===== config.mk =====
export PLATFORM = asap7
export DESIGN_NAME = keypad_scanner
export DESIGN_NICKNAME = d
export VERILOG_FILES = /design/src/rtl/keypad_pkg.sv /design/src/rtl/keypad_row_sync.sv /design/src/rtl/keypad_scanner.sv
export SDC_FILE = /design/constraint.sdc
export NUM_CORES = 1
export LEC_CHECK = 0
export BUFFER_PORTS_ARGS = -buffer_cell BUFx2_ASAP7_75t_R
export CORE_AREA = 1.2 1.2 9.4 9.6
export CORNER = BC
export DETAILED_ROUTE_END_ITERATION = 10
export DIE_AREA = 0 0 10.6 10.8
export PLACE_DENSITY = 0.65
export SYNTH_ARGS = -nofsm -noshare
export SYNTH_HDL_FRONTEND = slang
export SYNTH_SLANG_ARGS = --single-unit

===== constraint.sdc =====
# times in ps, capacitances in fF
create_clock -name i_clk -period 620 [get_ports i_clk]
set_input_delay 31 -clock i_clk [delete_from_list [all_inputs] [get_ports i_clk]]
set_output_delay 31 -clock i_clk [all_outputs]
set_load 2 [all_outputs]

===== src/rtl/keypad_pkg.sv =====
// keypad_pkg: shared types and helpers for the 4x4 matrix keypad scanner.
// Holds matrix dimensions, the debounce FSM state encoding, the per-frame
// classification and small row-decoding helpers used by keypad_scanner.
package keypad_pkg;

  localparam int N_ROWS = 4;
  localparam int N_COLS = 4;

  // Key code = {row[1:0], col[1:0]}, i.e. index row*4+col.
  typedef logic [3:0] key_code_t;

  typedef enum logic [1:0] {
    ST_IDLE    = 2'd0,
    ST_CAND    = 2'd1,
    ST_PRESSED = 2'd2,
    ST_RELEASE = 2'd3
  } scan_state_e;

  typedef enum logic [1:0] {
    FR_NONE   = 2'd0,
    FR_SINGLE = 2'd1,
    FR_MULTI  = 2'd2
  } frame_kind_e;

  // Number of active (high) rows in one column sample, 0..4.
  function automatic logic [2:0] row_hit_count(input logic [N_ROWS-1:0] hits);
    logic [2:0] cnt;
    cnt = 3'd0;
    for (int r = 0; r < N_ROWS; r++) begin
      cnt = cnt + {2'b00, hits[r]};
    end
    return cnt;
  endfunction

  // Lowest active row index; 0 when no row is active (caller qualifies).
  function automatic logic [1:0] lowest_row(input logic [N_ROWS-1:0] hits);
    logic [1:0] idx;
    if (hits[0]) begin
      idx = 2'd0;
    end else if (hits[1]) begin
      idx = 2'd1;
    end else if (hits[2]) begin
      idx = 2'd2;
    end else if (hits[3]) begin
      idx = 2'd3;
    end else begin
      idx = 2'd0;
    end
    return idx;
  endfunction

endpackage


===== src/rtl/keypad_row_sync.sv =====
// keypad_row_sync: two-flop synchroniser for the active-low row inputs.
// Both stages reset to all-ones so that no key appears pressed out of reset.
module keypad_row_sync
  import keypad_pkg::*;
(
  input  logic              i_clk,
  input  logic              i_rst,
  input  logic [N_ROWS-1:0] i_row,
  output logic [N_ROWS-1:0] o_row
);

  logic [N_ROWS-1:0] meta_q;
  logic [N_ROWS-1:0] sync_q;

  // Two-stage capture of the asynchronous row lines.
  always_ff @(posedge i_clk) begin
    if (i_rst) begin
      meta_q <= 4'hF;
      sync_q <= 4'hF;
    end else begin
      meta_q <= i_row;
      sync_q <= meta_q;
    end
  end

  assign o_row = sync_q;

endmodule


===== src/rtl/keypad_scanner.sv =====
// keypad_scanner: scans a 4x4 active-low keypad, classifies each full frame
// (4 columns) as NONE/SINGLE/MULTI, and debounces whole frames so that one
// code strobe is emitted per debounced press; holds and releases emit nothing.
// Optional build macro: KEYPAD_GHOST_REJECT_EN -- when defined, frames with
// more than one key down are classified MULTI and never accepted as a press;
// when undefined, such frames resolve to the lowest key index.
module keypad_scanner
  import keypad_pkg::*;
#(
  parameter int unsigned SCAN_DIV       = 16,
  parameter int unsigned DEBOUNCE_SCANS = 4
) (
  input  logic       i_clk,
  input  logic       i_rst,
  output logic [3:0] o_col,
  input  logic [3:0] i_row,
  output logic [3:0] o_code,
  output logic       o_code_vld,
  output logic       o_key_down
);

  localparam int unsigned DIV_W = (SCAN_DIV > 1) ? $clog2(SCAN_DIV) : 1;
  localparam int unsigned CNT_W = $clog2(DEBOUNCE_SCANS + 1);
  localparam logic [DIV_W-1:0] DIV_LAST   = DIV_W'(SCAN_DIV - 1);
  localparam logic [CNT_W-1:0] CNT_TARGET = CNT_W'(DEBOUNCE_SCANS);

  // ---------------------------------------------------------------------
  // Row synchroniser
  // ---------------------------------------------------------------------
  logic [N_ROWS-1:0] row_sync_s;

  keypad_row_sync u_row_sync (
    .i_clk (i_clk),
    .i_rst (i_rst),
    .i_row (i_row),
    .o_row (row_sync_s)
  );

  // ---------------------------------------------------------------------
  // Column scan counter
  // ---------------------------------------------------------------------
  logic [DIV_W-1:0] div_cnt_q;
  logic [1:0]       col_idx_q;
  logic [1:0]       col_idx_d;
  logic [3:0]       col_q;
  logic             sample_s;
  logic             col_last_s;

  // Rows are sampled in the last clock of each column, giving the
  // synchroniser SCAN_DIV-1 clocks to settle after the column switch.
  assign sample_s   = (div_cnt_q == DIV_LAST);
  assign col_last_s = (col_idx_q == 2'd3);
  assign col_idx_d  = col_idx_q + 2'd1;

  // Divider and column index; column drive is registered alongside the index.
  always_ff @(posedge i_clk) begin
    if (i_rst) begin
      div_cnt_q <= '0;
      col_idx_q <= 2'd0;
      col_q     <= 4'b1110;
    end else if (sample_s) begin
      div_cnt_q <= '0;
      col_idx_q <= col_idx_d;
      col_q     <= ~(4'b0001 << col_idx_d);
    end else begin
      div_cnt_q <= div_cnt_q + DIV_W'(1);
    end
  end

  // ---------------------------------------------------------------------
  // Frame accumulation and classification
  // ---------------------------------------------------------------------
  logic [N_ROWS-1:0] col_hits_s;
  logic [2:0]        col_cnt_s;
  key_code_t         col_key_s;
  logic [2:0]        sum_s;
  logic [1:0]        merged_cnt_s;
  key_code_t         best_key_s;
  frame_kind_e       merged_kind_s;

  logic [1:0]        acc_cnt_q;     // keys seen so far in this frame, saturating at 2
  key_code_t         acc_key_q;     // lowest key index seen so far in this frame
  logic              frame_vld_q;
  frame_kind_e       frame_kind_q;
  key_code_t         frame_key_q;

  assign col_hits_s = ~row_sync_s;
  assign col_cnt_s  = row_hit_count(col_hits_s);
  assign col_key_s  = {lowest_row(col_hits_s), col_idx_q};

  // Merge the current column sample into the running frame summary.
  always_comb begin
    sum_s         = {1'b0, acc_cnt_q} + col_cnt_s;
    merged_cnt_s  = 2'd0;
    best_key_s    = acc_key_q;
    merged_kind_s = FR_NONE;

    if (sum_s >= 3'd2) begin
      merged_cnt_s = 2'd2;
    end else begin
      merged_cnt_s = sum_s[1:0];
    end

    if ((col_cnt_s != 3'd0) && ((acc_cnt_q == 2'd0) || (col_key_s < acc_key_q))) begin
      best_key_s = col_key_s;
    end else begin
      best_key_s = acc_key_q;
    end

    case (merged_cnt_s)
      2'd0:    merged_kind_s = FR_NONE;
      2'd1:    merged_kind_s = FR_SINGLE;
`ifdef KEYPAD_GHOST_REJECT_EN
      default: merged_kind_s = FR_MULTI;
`else
      default: merged_kind_s = FR_SINGLE;
`endif
    endcase
  end

  // Accumulate per-column samples; publish the frame result at the column-3 sample.
  always_ff @(posedge i_clk) begin
    if (i_rst) begin
      acc_cnt_q    <= 2'd0;
      acc_key_q    <= 4'd0;
      frame_vld_q  <= 1'b0;
      frame_kind_q <= FR_NONE;
      frame_key_q  <= 4'd0;
    end else begin
      frame_vld_q <= 1'b0;
      if (sample_s) begin
        if (col_last_s) begin
          frame_vld_q  <= 1'b1;
          frame_kind_q <= merged_kind_s;
          frame_key_q  <= best_key_s;
          acc_cnt_q    <= 2'd0;
          acc_key_q    <= 4'd0;
        end else begin
          acc_cnt_q <= merged_cnt_s;
          acc_key_q <= best_key_s;
        end
      end
    end
  end

  // ---------------------------------------------------------------------
  // Debounce FSM
  // ---------------------------------------------------------------------
  scan_state_e      state_q;
  logic [CNT_W-1:0] cnt_q;
  logic [CNT_W-1:0] cnt_inc_s;
  key_code_t        cand_q;
  key_code_t        code_q;
  logic             code_vld_q;
  logic             key_down_q;

  // cnt never exceeds DEBOUNCE_SCANS-1 where it is incremented, so no wrap.
  assign cnt_inc_s = cnt_q + CNT_W'(1);

  // Frame-level debounce; acts once per frame, one clock after the result lands.
  always_ff @(posedge i_clk) begin
    if (i_rst) begin
      state_q    <= ST_IDLE;
      cnt_q      <= '0;
      cand_q     <= 4'd0;
      code_q     <= 4'd0;
      code_vld_q <= 1'b0;
      key_down_q <= 1'b0;
    end else begin
      code_vld_q <= 1'b0;
      if (frame_vld_q) begin
        case (state_q)
          ST_IDLE: begin
            if (frame_kind_q == FR_SINGLE) begin
              if (DEBOUNCE_SCANS == 1) begin
                state_q    <= ST_PRESSED;
                cnt_q      <= CNT_TARGET;
                cand_q     <= frame_key_q;
                code_q     <= frame_key_q;
                code_vld_q <= 1'b1;
                key_down_q <= 1'b1;
              end else begin
                state_q <= ST_CAND;
                cand_q  <= frame_key_q;
                cnt_q   <= CNT_W'(1);
              end
            end else begin
              state_q <= ST_IDLE;
              cnt_q   <= '0;
            end
          end
          ST_CAND: begin
            if ((frame_kind_q == FR_SINGLE) && (frame_key_q == cand_q)) begin
              if (cnt_inc_s >= CNT_TARGET) begin
                state_q    <= ST_PRESSED;
                cnt_q      <= CNT_TARGET;
                code_q     <= cand_q;
                code_vld_q <= 1'b1;
                key_down_q <= 1'b1;
              end else begin
                cnt_q <= cnt_inc_s;
              end
            end else if (frame_kind_q == FR_SINGLE) begin
              cand_q <= frame_key_q;
              cnt_q  <= CNT_W'(1);
            end else begin
              state_q <= ST_IDLE;
              cnt_q   <= '0;
            end
          end
          ST_PRESSED: begin
            if (frame_kind_q == FR_NONE) begin
              if (DEBOUNCE_SCANS == 1) begin
                state_q    <= ST_IDLE;
                cnt_q      <= '0;
                key_down_q <= 1'b0;
              end else begin
                state_q <= ST_RELEASE;
                cnt_q   <= CNT_W'(1);
              end
            end
          end
          ST_RELEASE: begin
            if (frame_kind_q == FR_NONE) begin
              if (cnt_inc_s >= CNT_TARGET) begin
                state_q    <= ST_IDLE;
                cnt_q      <= '0;
                key_down_q <= 1'b0;
              end else begin
                cnt_q <= cnt_inc_s;
              end
            end else begin
              // Key came back before the release was confirmed: still the same press.
              state_q <= ST_PRESSED;
              cnt_q   <= CNT_TARGET;
            end
          end
          default: begin
            state_q    <= ST_IDLE;
            cnt_q      <= '0;
            key_down_q <= 1'b0;
          end
        endcase
      end
    end
  end

  assign o_col      = col_q;
  assign o_code     = code_q;
  assign o_code_vld = code_vld_q;
  assign o_key_down = key_down_q;

endmodule


# Yosys cells after proc, flatten, opt, wreduce, memory -nomap -nowiden

Cells that the tools add are included.

Flip-flop bits (word level): 46
Output and inout port bits: 10

Add/subtract/negate cells: 7
$lt $le $gt $ge: 3
Eq/ne operators: 16
Shift-type cells: 1
Mux-type cells: 34
Bitwise gates (word level): 6
Reduce and logical (&&, ||, !) cells: 19

Operators with widths:

| kind                                          | count |
|---|---|
| two-way mux 2 bit                             | 12 |
| two-way mux 4 bit                             | 4 |
| two-way mux 3 bit                             | 5 |
| != test 2 bit, second input constant          | 6 |
| one-hot mux 3 bit (4 select lines)            | 1 |
| two-way mux 1 bit                             | 9 |
| != test 3 bit, second input constant          | 3 |
| logical NOT 2 bit                             | 4 |
| inverter 4 bit                                | 2 |
| one-hot mux 2 bit (4 select lines)            | 1 |
| one-hot mux 4 bit (2 select lines)            | 1 |
| == test 2 bit, second input constant          | 3 |
| AND reduction 6 bit                           | 1 |
| AND reduction 5 bit                           | 1 |
| adder 4 x 1 -> 4 bit, second input constant   | 1 |
| == test 2 x 1 -> 1 bit, second input constant | 2 |
| == test 4 bit                                 | 1 |
| == test 4 bit, second input constant          | 1 |
| less-than comparator 4 bit                    | 1 |
| inverter 1 bit                                | 4 |
| AND reduction 2 bit                           | 2 |
| AND reduction 4 bit                           | 1 |
| nonzero test 2 bit                            | 2 |
| OR reduction 2 bit                            | 2 |
| other kinds (15)                              | 16 |

# Depth between registers and ports, before layout

Gate-level depths: netlist of run 1.

Depth in word-level cells: 10
Gate-level depth with buffers: 8
Depth with buffers taken out: 6

# Hierarchy

Synthesis of run 1 repeated with hierarchy kept, for this count alone.

Cells, all modules: 240
Area total of the unflattened synthesis: 31.945 um^2

By module, submodules not included:

| module          | times used | cells an instance | area an instance (um^2) | sequential area each (um^2) |
|---|---|---|---|---|
| keypad_scanner  | 1          | 219               | 28.416                  | 10.789 |
| keypad_row_sync | 1          | 21                | 3.528                   | 2.333 |

# Worst setup path before layout of run 1

OpenSTA, ideal clock, no wires.

Kind: reg2reg
Start point: register frame_key_q[2]
End point: register code_q[0], in the netlist o_code[0]
Arrival: 206.5 ps
Path slack: 398.3 ps
Cell stages (with the launch flop): 8
Path buffers: 1
Clock period less this slack: 221.7 ps
Path through: DFFHQNx1 > XOR2x2 > OR5x1 > OR3x2 > OR3x1 > BUFx6f > NAND2x1 > OA211x2

Word-level cells in the longest chain between the ends: 3

Ends and longest elaborated chain:

| what                          | RTL line              | text |
|---|---|---|
| from (decl)                   | keypad_scanner.sv:85  | `key_code_t frame_key_q;` |
| from (signal assigned)        | keypad_scanner.sv:135 | `frame_key_q <= best_key_s;` |
| == test 4 bit                 | keypad_scanner.sv:193 | `if ((frame_kind_q == FR_SINGLE) && (frame_key_q == cand_q)) begin` |
| logical AND 1 bit             | keypad_scanner.sv:193 |  |
| AND reduction 4 bit (no line) | n/a                   |  |
| to (signal assigned)          | keypad_scanner.sv:179 | `code_q <= frame_key_q;` |
| to (signal assigned)          | keypad_scanner.sv:197 | `code_q <= cand_q;` |
| to (decl)                     | keypad_scanner.sv:153 | `key_code_t code_q;` |

Every way passes these cells.
A chain may end at the register's enable or synchronous reset.

# Worst setup path in the final report of run 1

Start point: register u_row_sync.sync_q[1], in the netlist u_row_sync.o_row[1]
End point: register acc_cnt_q[0]

Word-level cells in the longest chain between the ends: 8

Ends and longest elaborated chain:

| what                                       | RTL line              | text |
|---|---|---|
| from (decl)                                | keypad_row_sync.sv:13 | `logic [N_ROWS-1:0] sync_q;` |
| from (signal assigned)                     | keypad_row_sync.sv:22 | `sync_q <= meta_q;` |
| inverter 4 bit (*)                         | keypad_scanner.sv:87  | `assign col_hits_s = ~row_sync_s;` |
| adder 1 x 1 -> 2 bit (*)                   | keypad_pkg.sv:30      | `cnt = cnt + {2'b00, hits[r]};` |
| adder 2 x 1 -> 3 bit (*)                   | keypad_pkg.sv:30      |  |
| adder 3 x 1 -> 3 bit (*)                   | keypad_pkg.sv:30      |  |
| adder 2 x 3 -> 3 bit (*)                   | keypad_scanner.sv:93  | `sum_s = {1'b0, acc_cnt_q} + col_cnt_s;` |
| greater-or-equal comparator 3 x 2 -> 1 bit | keypad_scanner.sv:98  | `if (sum_s >= 3'd2) begin` |
| two-way mux 2 bit (*)                      | keypad_scanner.sv:98  |  |
| two-way mux 2 bit (*)                      | keypad_scanner.sv:132 | `if (col_last_s) begin` |
| to (signal assigned)                       | keypad_scanner.sv:139 | `acc_cnt_q <= merged_cnt_s;` |
| to (decl)                                  | keypad_scanner.sv:81  | `logic [1:0] acc_cnt_q;` |

Mark *: on every way between the ends. The rest lies on a longest branch, timed or not.

==> impl_metrics.py, run 1 <==
metrics = {
    "status": {
        "status": "complete, no violations",
    },
    "placement": {
        "numPortBuffers": 15,
        "detailed_place_hpwl_um": 346.9,
        "gp_congestion": 0.5458,
    },
    "die": {
        "dieArea_um2": 114.5,
        "initial_core_util_pct": 48.48,
        "die_w_um": 10.60,
        "rows": 30,
        "core_area_um2": 66.05,
        "die_h_um": 10.80,
        "design.portCount": 16,
    },
    "clock_network": {
        "cts_resized": 0,
        "cts_setup_buffers": 0,
        "cts_tree": "built",
        "cts.reportedPaths.clkPinSlew_ps": 29,
        "cts-root-buf": "BUFx2",
        "h-tree-depth": 2,
        "cts_max_path_buffers": 2,
        "numClockSinks": 45,
        "cts_buffers": 5,
        "clk_latency_ps": 40,
    },
    "detailed_routing": {
        "firstDrtPassIters": 4,
        "vias": 2011,
        "wl_m3_um": 225,
        "m2Wirelength_um": 205,
        "drtIter0Drc": 52,
        "wl_m4_um": 27,
        "drt-total-wl_um": 470,
        "antenna_left": 0,
        "drc": 0,
        "wl_per_cell_um": 1.483,
        "drt-vias-per-instance": 6.344,
    },
    "global_routing": {
        "grt_use_total_pct": 5.350,
        "grt_max_degree": 25,
        "grt_pass1_wl_um": 804,
        "overflow": 0,
        "first_global_vias": 1838,
    },
    "final_layout": {
        "fin_nets": 264,
        "antenna_cells": 0,
        "fin_util_pct": 52.45,
        "drive_gt1_share_pct": 29.57,
        "syn2layout_area_growth_pct": 8.196,
    },
    "synthesis": {
        "synthCells": 246,
        "yosysTopAreaCell": "DFFHQNx1",
        "yosys.area_share.simple_pct": 21.63,
        "synth-seq-area-share_pct": 40.98,
        "synth_warnings": 1,
        "ys_ff_latch": 45,
        "syn_area_um2": 32.02,
        "synth_async_sr_flop_share_pct": 0,
        "synthDistinctLibCells": 36,
        "synth_xor_area_share_pct": 4.007,
        "syn_area_per_cell_um2": 0.1302,
        "synth_nets": 253,
        "synth_comb_area_leader": "compound AO/OA/AOI/OAI gates",
        "synth-compound-area-share_pct": 23.72,
        "synth_fa_ha_area_share_pct": 0.6375,
        "synthTopCellsByArea": "DFFHQNx1 (41%), NAND2x1 (6.3%), INVx1 (5.3%), OA211x2 (4.7%), AND3x1 (3.6%)",
        "synth_top_area_share_pct": 40.98,
        "yosys_most_used_dff": "DFFHQNx1",
    },
    "power_and_ir_drop": {
        "ir_drop_uv": 1268,
        "power_density_nw_per_um2": 5257,
        "p_leak_uw": 0.02156,
    },
    "sta": {
        "setup_viol": 0,
        "whs_ps": 5.820,
        "rsz0062_at_grt": "false",
        "max_freq_mhz": 4207,
        "setup_tns_ps": 0,
        "fin_crit_sh_pct": 38.34,
        "drv_slew": 0,
        "finClkSkew_ps": 4.009,
        "period_needed_ps": 237.7,
        "max_slew.worst_pin.slew_ps": 121.5,
        "max_slew_margin_pct": 62.02,
        "finalHoldViolCount": 0,
    },
    "critical_path": {
        "crit_top_cell": "OA21x2",
        "slowest_stage": "DFFHQNx1",
        "cp_slowest_stage_delay_ps": 71,
        "start_kind": "flip-flop",
        "cp.required_ps": 651,
        "arrival_ps": 269,
        "path_max_fanout": 10,
        "crit_type": "reg -> reg",
        "crit_chain": "FAx1 > XOR2x2 > OA21x2 > NAND2x1 > OA21x2 > AOI21x1",
        "crit_path_end_kind": "flip-flop",
    },
    "worst_hold_path": {
        "min-delay-path-class": "in -> reg",
    },
    "job": {
        "max-cap-violations": 0,
    },
}
[final timing paths]
kind | to | slack, ps | from | cells after the start
setup / recovery | acc_cnt_q[0] | 382 | u_row_sync.o_row[1] | 6
hold / removal | state_q[1] | 6 | i_rst | 2
setup reg to reg | acc_cnt_q[0] | 382 | u_row_sync.o_row[1] | 6
hold reg to reg | u_row_sync.o_row[1] | 31 | u_row_sync.meta_q[1] | 1
[through the flow]
step / instances / area (µm²) / setup slack, ps / power (µW)
4_1_cts: 313 / 34.35 / 382.9 / 182.9
3_5_place_dp: 306 / 33.68 / 382.2 / 128.6
5_1_grt: 317 / 34.64 / 372.8 / 187.0
2_1_floorplan: 246 / 32.02 / 398.3 / 127.6
6_report: 317 / 34.64 / 382.3 / 182.1
3_3_place_gp: 306 / 33.68 / 383.6 / 128.6
[where the power goes]
part           internal, µW  total, µW  switching (µW)
Clock                  22.9       57.3            34.4
Sequential              110        112            2.31
Combinational          6.25       12.4            6.17
[synth_stat cells (all sizes together) (4+ instances only)]
cell type and instances:
DFFHQN 45, OR3 7, AO21 13, NAND2 23, OR2 8, INV 39, OA211 13, XOR2 6
BUF 15, OAI22 6, OA21 8, AND2 5, OAI21 6, AND3 13, OR4 4, NOR2 10
[state kept, by name, indices dropped and copies added (netlist names), 2 cells and up]
register / cells
col_idx_q: 2
acc_key_q: 4
o_col: 4
cnt_q: 3
u_row_sync.meta_q: 4
acc_cnt_q: 2
u_row_sync.o_row: 4
o_code: 4
cand_q: 4
frame_key_q: 4
state_q: 2
div_cnt_q: 4
[area by class of cell]
class	count	area [µm²]
fillers	347	31.41
multi-input cells	147	16.01
flip-flops and latches	45	13.12
well taps	60	1.750
inverters	39	1.706
repair buffers	19	1.385
clock buffers	6	0.5978
clock inverters	1	0.07290
[layout by cell type (no fill, tap or decap), drive strengths merged, types with 7 or more instances in the layout]
| cell type | n |
|---|---|
| INV | 40 |
| NAND2 | 23 |
| AND3 | 13 |
| AO21 | 13 |
| BUF | 25 |
| NOR2 | 10 |
| OA21 | 8 |
| OR3 | 7 |
| DFFHQN | 45 |
| OA211 | 13 |
| OR2 | 8 |
[metal layers]
metal	track usage (%)	part of all wire, %	vias to the layer above
M3	10.14	48	80
M7	0	0	-
M5	1.536	2.6	0
M6	0	0	0
M4	1.807	5.7	14
M2	12.58	44	1072
M1	-	-	845
[kinds of logic after synthesis]
family | count (synthesis)
AND/OR/NAND/NOR | 76
flip-flops | 45
adder cells (fa/ha/maj) | 1
XOR/XNOR | 8
AO/OA/AOI/OAI | 62
buffers and inverters | 54
[critical path, delay by kind of cell, from the launching register on]
kind | cells | cell delay [ps]
DFF | 1 | 71
AOI/OAI and AO/OA | 3 | 46
adders and majority gates | 1 | 67
and+or+nand+nor | 1 | 9
xor gates and xnor gates | 1 | 35
[what timing repair did]
item / CTS / global route
endpoints found under the hold margin: 0 / 4
hold buffers: 0 / 4
endpoints found under the setup margin: 0 / 0
Note: power is estimated with default switching activity, not from simulation.
==> run 2, diff against run 1 <==
Clock period 620 ps to 230 ps, I/O delays scaled along.
==> run 2 against run 1 <==
Effect of this change: worst hold slack improved by 6.4 ps; sequential share of layout area decreased by 1.8 points; setup slack got worse by 370 ps; routed wire length increased by 5.7%; critical path depth unchanged; combinational power increased to 3.4 times the previous value; clock-buffer cell count unchanged; die area unchanged; critical path type unchanged; largest cell class unchanged; largest power group unchanged.
==> impl_metrics.py, run 2 (synthesized netlist as in run 1, its figures left out) <==
metrics = {
    "status": {
        "status": "complete, no violations",
    },
    "power_and_ir_drop": {
        "p_leak_uw": 0.02349,
        "finalPower_uw": 500.8,
        "power_density_nw_per_um2": 13750,
        "ir_drop_uv": 2940,
        "swShare_pct": 24.04,
        "power_frac_seq_pct": 60.0,
        "p_switching_uw": 120.4,
        "power_frac_clock_pct": 31.4,
        "pwr-share-comb_pct": 8.5,
        "internal-power_uw": 380.4,
    },
    "clock_network": {
        "cts_buffers": 5,
        "cts-root-buf": "BUFx2",
        "cts.reportedPaths.clkPinSlew_ps": 30,
        "clk_latency_ps": 41,
        "cts_tree": "built",
        "numClockSinks": 45,
        "cts_max_path_buffers": 2,
        "h-tree-depth": 2,
        "cts_resized": 0,
        "cts_setup_buffers": 0,
    },
    "final_layout": {
        "ff_latch_area_um2": 13.12,
        "layout_common_cells": "DFFHQNx1 (45), INVx1 (39), BUFx2 (34)",
        "final_common_cell": "DFFHQNx1",
        "fillCellCount": 375,
        "multi_input_area_um2": 16.01,
        "drive_gt1_share_pct": 35.13,
        "fin_nets": 286,
        "antenna_cells": 0,
        "syn2layout_area_growth_pct": 13.75,
    },
    "die": {
        "die_w_um": 10.60,
        "design.portCount": 16,
        "dieArea_um2": 114.5,
        "core_area_um2": 66.05,
        "initial_core_util_pct": 48.48,
        "die_h_um": 10.80,
        "rows": 30,
    },
    "critical_path": {
        "arrival_ps": 252,
        "start_kind": "flip-flop",
        "cp_slowest_stage_delay_ps": 60,
        "crit_type": "reg -> reg",
        "path_max_fanout": 6,
        "slowest_stage": "FAx1",
        "cp_num_buf_inv": 0,
        "crit_chain": "FAx1 > XOR2x2 > OA21x2 > NAND2x1 > OA21x2 > AOI21x1",
        "cp.required_ps": 261,
        "crit_path_end_kind": "flip-flop",
        "r2r_slack_ps": 9,
        "cp_top_family": "adder cells",
        "crit_top_cell": "OA21x2",
    },
    "sta": {
        "setup_viol": 0,
        "period_needed_ps": 220.8,
        "max_slew.worst_pin.slew_ps": 65.28,
        "rsz0062_at_grt": "false",
        "drv_slew": 0,
        "fin_crit_sh_pct": 96.01,
        "finClkSkew_ps": 4.001,
        "max_slew_margin_pct": 79.60,
        "max_freq_mhz": 4529,
        "finalHoldViolCount": 0,
        "setup_tns_ps": 0,
    },
    "detailed_routing": {
        "vias": 2124,
        "drtIter0Drc": 24,
        "antenna_left": 0,
        "firstDrtPassIters": 4,
        "drc": 0,
        "wl_per_cell_um": 1.466,
        "drt-total-wl_um": 497,
        "drt-vias-per-instance": 6.265,
    },
    "placement": {
        "detailed_place_hpwl_um": 356.8,
        "gp_congestion": 0.5481,
        "numPortBuffers": 15,
    },
    "global_routing": {
        "first_global_vias": 1965,
        "grt_use_total_pct": 5.609,
        "overflow": 0,
        "grt_pass1_wl_um": 843,
        "grt_max_degree": 19,
    },
    "worst_hold_path": {
        "min-delay-path-class": "in -> reg",
    },
    "job": {
        "max-cap-violations": 0,
    },
}
[run 2: cell count changes in the layout (fill, tap and decap cells not counted)]
| cell | before | now |
|---|---|---|
| BUFx2 | 24 | 34 |
| BUFx3 | 0 | 12 |
[run 2: layer usage]
metal	wire, µm	global-route usage, %	up-vias	part of all wire (%)
M7	0	0	-	0
M6	0	0	0	0
M5	13	1.648	0	2.6
M4	27	1.701	14	5.4
M3	241	11.26	82	48
M2	214	12.61	1139	43
M1	-	-	889	-
[run 2: area by class of cell]
cell class                      count  area share, %
Clock inverter                      1         0.2002
Sequential cell                    45          36.03
Inverter                           39          4.684
Tap cell                           60          4.804
Clock buffer                        6          1.641
Timing Repair Buffer               41          8.687
Multi-Input combinational cell    147          43.96
[run 2: metrics by stage]
step | std cells | cell area, µm² | util (%) | worst slack, ps | hold slack [ps]
after global routing | 339 | 36.42 | 55.14 | 1.857 | 12.56
final | 339 | 36.42 | 55.14 | 9.188 | 12.23
after detailed placement | 318 | 34.73 | 52.58 | 11.92 | 27.68
after global placement | 318 | 34.73 | 52.58 | 14.07 | 27.56
after CTS | 339 | 36.42 | 55.14 | 11.08 | 10.92
after floorplan | 246 | 32.02 | - | 8.274 | 16.05
[run 2: final timing paths]
check	startpoint	end	depth (start not counted)
max	u_row_sync.o_row[3]	acc_cnt_q[0]	6
min	i_rst	col_idx_q[0]	5
min reg2reg	u_row_sync.meta_q[1]	u_row_sync.o_row[1]	1
max reg2reg	u_row_sync.o_row[3]	acc_cnt_q[0]	6
[run 2: worst min-delay path: cells and delay by family]
kind	cells	cell delay, ps
AO/OA/AOI/OAI	1	5
buffers and inverters	2	29
AND/OR/NAND/NOR	2	20
[run 2: repair_timing]
action,in CTS,in global routing
endpoints found under the hold margin,6,0
hold buffers,14,0
setup endpoints to repair,0,0
[run 2: power groups by stage]
stage               combinational [µW]  sequential [µW]  clock (µW)
finish                            42.7              301         157
global placement                  37.5              312           0
detailed placement                37.4              312           0
CTS                               42.6              301         161
floorplan                         31.5              313           0
global route                      45.1              301         168
==> run 3, diff against run 2 <==
Settings changed: BUFFER_PORTS_ARGS -buffer_cell BUFx2_ASAP7_75t_R to not set, CTS_CLUSTER_DIAMETER set to 8, DONT_BUFFER_PORTS set to 1, PLACE_DENSITY 0.65 to 0.63.
==> run 3 against run 2 <==
Effect of this change: sequential cell count did not move; global-route usage rose by 0.18 points; first-iteration DRC count up 96%; via count down 1.6%; largest cell class unchanged; largest power group unchanged.
==> impl_metrics.py, run 3 (synthesized netlist as in run 1, its figures left out) <==
metrics = {
    "clock_network": {
        "cts_buffers": 5,
        "cts.reportedPaths.clkPinSlew_ps": 31,
        "cts-root-buf": "BUFx2",
        "clk_latency_ps": 42,
        "cts_setup_buffers": 0,
        "cts_tree": "built",
        "cts_hold_buf": 16,
        "cts_resized": 0,
        "cts_max_path_buffers": 2,
        "numClockSinks": 45,
        "h-tree-depth": 2,
    },
    "die": {
        "dieArea_um2": 114.5,
        "die_w_um": 10.60,
        "core_area_um2": 66.05,
        "design.portCount": 16,
        "initial_core_util_pct": 48.48,
        "rows": 30,
        "die_h_um": 10.80,
    },
    "power_and_ir_drop": {
        "p_leak_uw": 0.02290,
        "p_switching_uw": 125.6,
        "power_frac_clock_pct": 37.1,
        "swShare_pct": 23.09,
        "power_frac_seq_pct": 55.3,
        "power_density_nw_per_um2": 15190,
        "ir_drop_uv": 4184,
        "pwr-share-comb_pct": 7.6,
        "internal-power_uw": 418.2,
    },
    "final_layout": {
        "drive_gt1_share_pct": 32.21,
        "antenna_cells": 0,
        "layout_common_cells": "DFFHQNx1 (45), INVx1 (39), NAND2x1 (23)",
        "final_cells": 327,
        "final_area_um2": 35.79,
        "final_common_cell": "DFFHQNx1",
        "syn2layout_area_growth_pct": 11.79,
        "fin_nets": 273,
    },
    "sta": {
        "setup_viol": 0,
        "final.setup.worst_slack_ps": 12.63,
        "max_freq_mhz": 4600,
        "max_slew.worst_pin.slew_ps": 64.97,
        "finalHoldViolCount": 0,
        "period_needed_ps": 217.4,
        "finClkSkew_ps": 3.996,
        "whs_ps": 4.481,
        "setup_tns_ps": 0,
        "rsz0062_at_grt": "false",
        "fin_crit_sh_pct": 94.51,
        "max_slew_margin_pct": 79.70,
        "drv_slew": 0,
    },
    "placement": {
        "place_ws_ps": 11.41,
        "gp_congestion": 0.5589,
        "numPortBuffers": 0,
        "dpl_cell_area_um2": 33.64,
        "detailed_place_hpwl_um": 357.1,
        "place_inst": 303,
    },
    "detailed_routing": {
        "drt-vias-per-instance": 6.388,
        "drt-total-wl_um": 502,
        "drc": 0,
        "wl_per_cell_um": 1.535,
        "antenna_left": 0,
        "drtIter0Drc": 47,
        "vias": 2089,
        "firstDrtPassIters": 4,
    },
    "global_routing": {
        "first_global_vias": 1889,
        "grt_use_total_pct": 5.787,
        "overflow": 0,
        "grt_pass1_wl_um": 856,
        "grt_max_degree": 15,
    },
    "worst_hold_path": {
        "min_delay_path_depth": 4,
        "min-delay-path-class": "in -> reg",
    },
    "critical_path": {
        "path_max_fanout": 9,
        "r2r_slack_ps": 13,
        "crit_path_end_kind": "flip-flop",
        "r2r_cells": 6,
        "cp.required_ps": 266,
        "slowest_stage": "DFFHQNx1",
        "cp_num_buf_inv": 0,
        "cp_slowest_stage_delay_ps": 49,
        "cp_top_family": "simple AND/OR/NAND/NOR gates",
        "cp_num_cells": 6,
        "arrival_ps": 253,
        "crit_chain": "XOR2x2 > OR5x1 > OR3x2 > OR3x1 > NAND2x1 > OA211x2",
        "start_kind": "flip-flop",
        "crit_type": "reg -> reg",
    },
    "job": {
        "max-cap-violations": 0,
    },
    "status": {
        "status": "complete, no violations",
    },
}
-- run 3: cell count changes in the layout (fill, tap and decap cells not counted) --
| cell | before | now |
|---|---|---|
| BUFx2 | 34 | 21 |
| BUFx12 | 1 | 0 |
| BUFx24 | 0 | 1 |
| BUFx4f | 0 | 1 |
-- run 3: cell type report --
type / count / area, µm²
fillers: 358 / 30.25
multi-input cells: 147 / 16.01
flip-flops and latches: 45 / 13.12
repair buffers: 28 / 2.216
well taps: 60 / 1.750
inverters: 39 / 1.706
clock buffers: 7 / 0.9185
clock inverters: 1 / 0.07290
-- run 3: path summary, 6_finish.rpt --
kind	startpoint	endpoint
worst max-delay path	frame_key_q[1]	o_code[1]
worst min-delay path	i_row[2]	u_row_sync.meta_q[2]
worst max register to register	frame_key_q[1]	o_code[1]
worst min register to register	u_row_sync.meta_q[1]	u_row_sync.o_row[1]
-- run 3: power groups by stage --
stage               clock network, µW  registers [µW]  logic (µW)
floorplan                           0             313        31.5
global placement                    0             312        34.7
detailed placement                  0             312        34.6
CTS                               204             301        41.2
global route                      211             301        43.3
finish                            202             301        41.2
-- run 3: through the flow --
step                utilization, %  power, µW
floorplan                        -      344.0
global placement             50.93      347.1
detailed placement           50.93      347.0
CTS                          54.19      546.0
global route                 54.19      555.5
finish                       54.19      543.8
-- run 3: worst register-to-register path: stages (launching register included) --
cell and delay (ps):
DFFHQNx1 49, XOR2x2 24, OR5x1 36, OR3x2 27
OR3x1 40, NAND2x1 16, OA211x2 21
-- run 3: routing by layer --
metal	vias up	wire length, µm	GRT usage, %
M1	864	-	-
M2	1127	220	13.65
M3	81	235	10.70
M4	17	30	1.914
M5	0	15	1.985
M6	0	0	0
M7	-	0	0
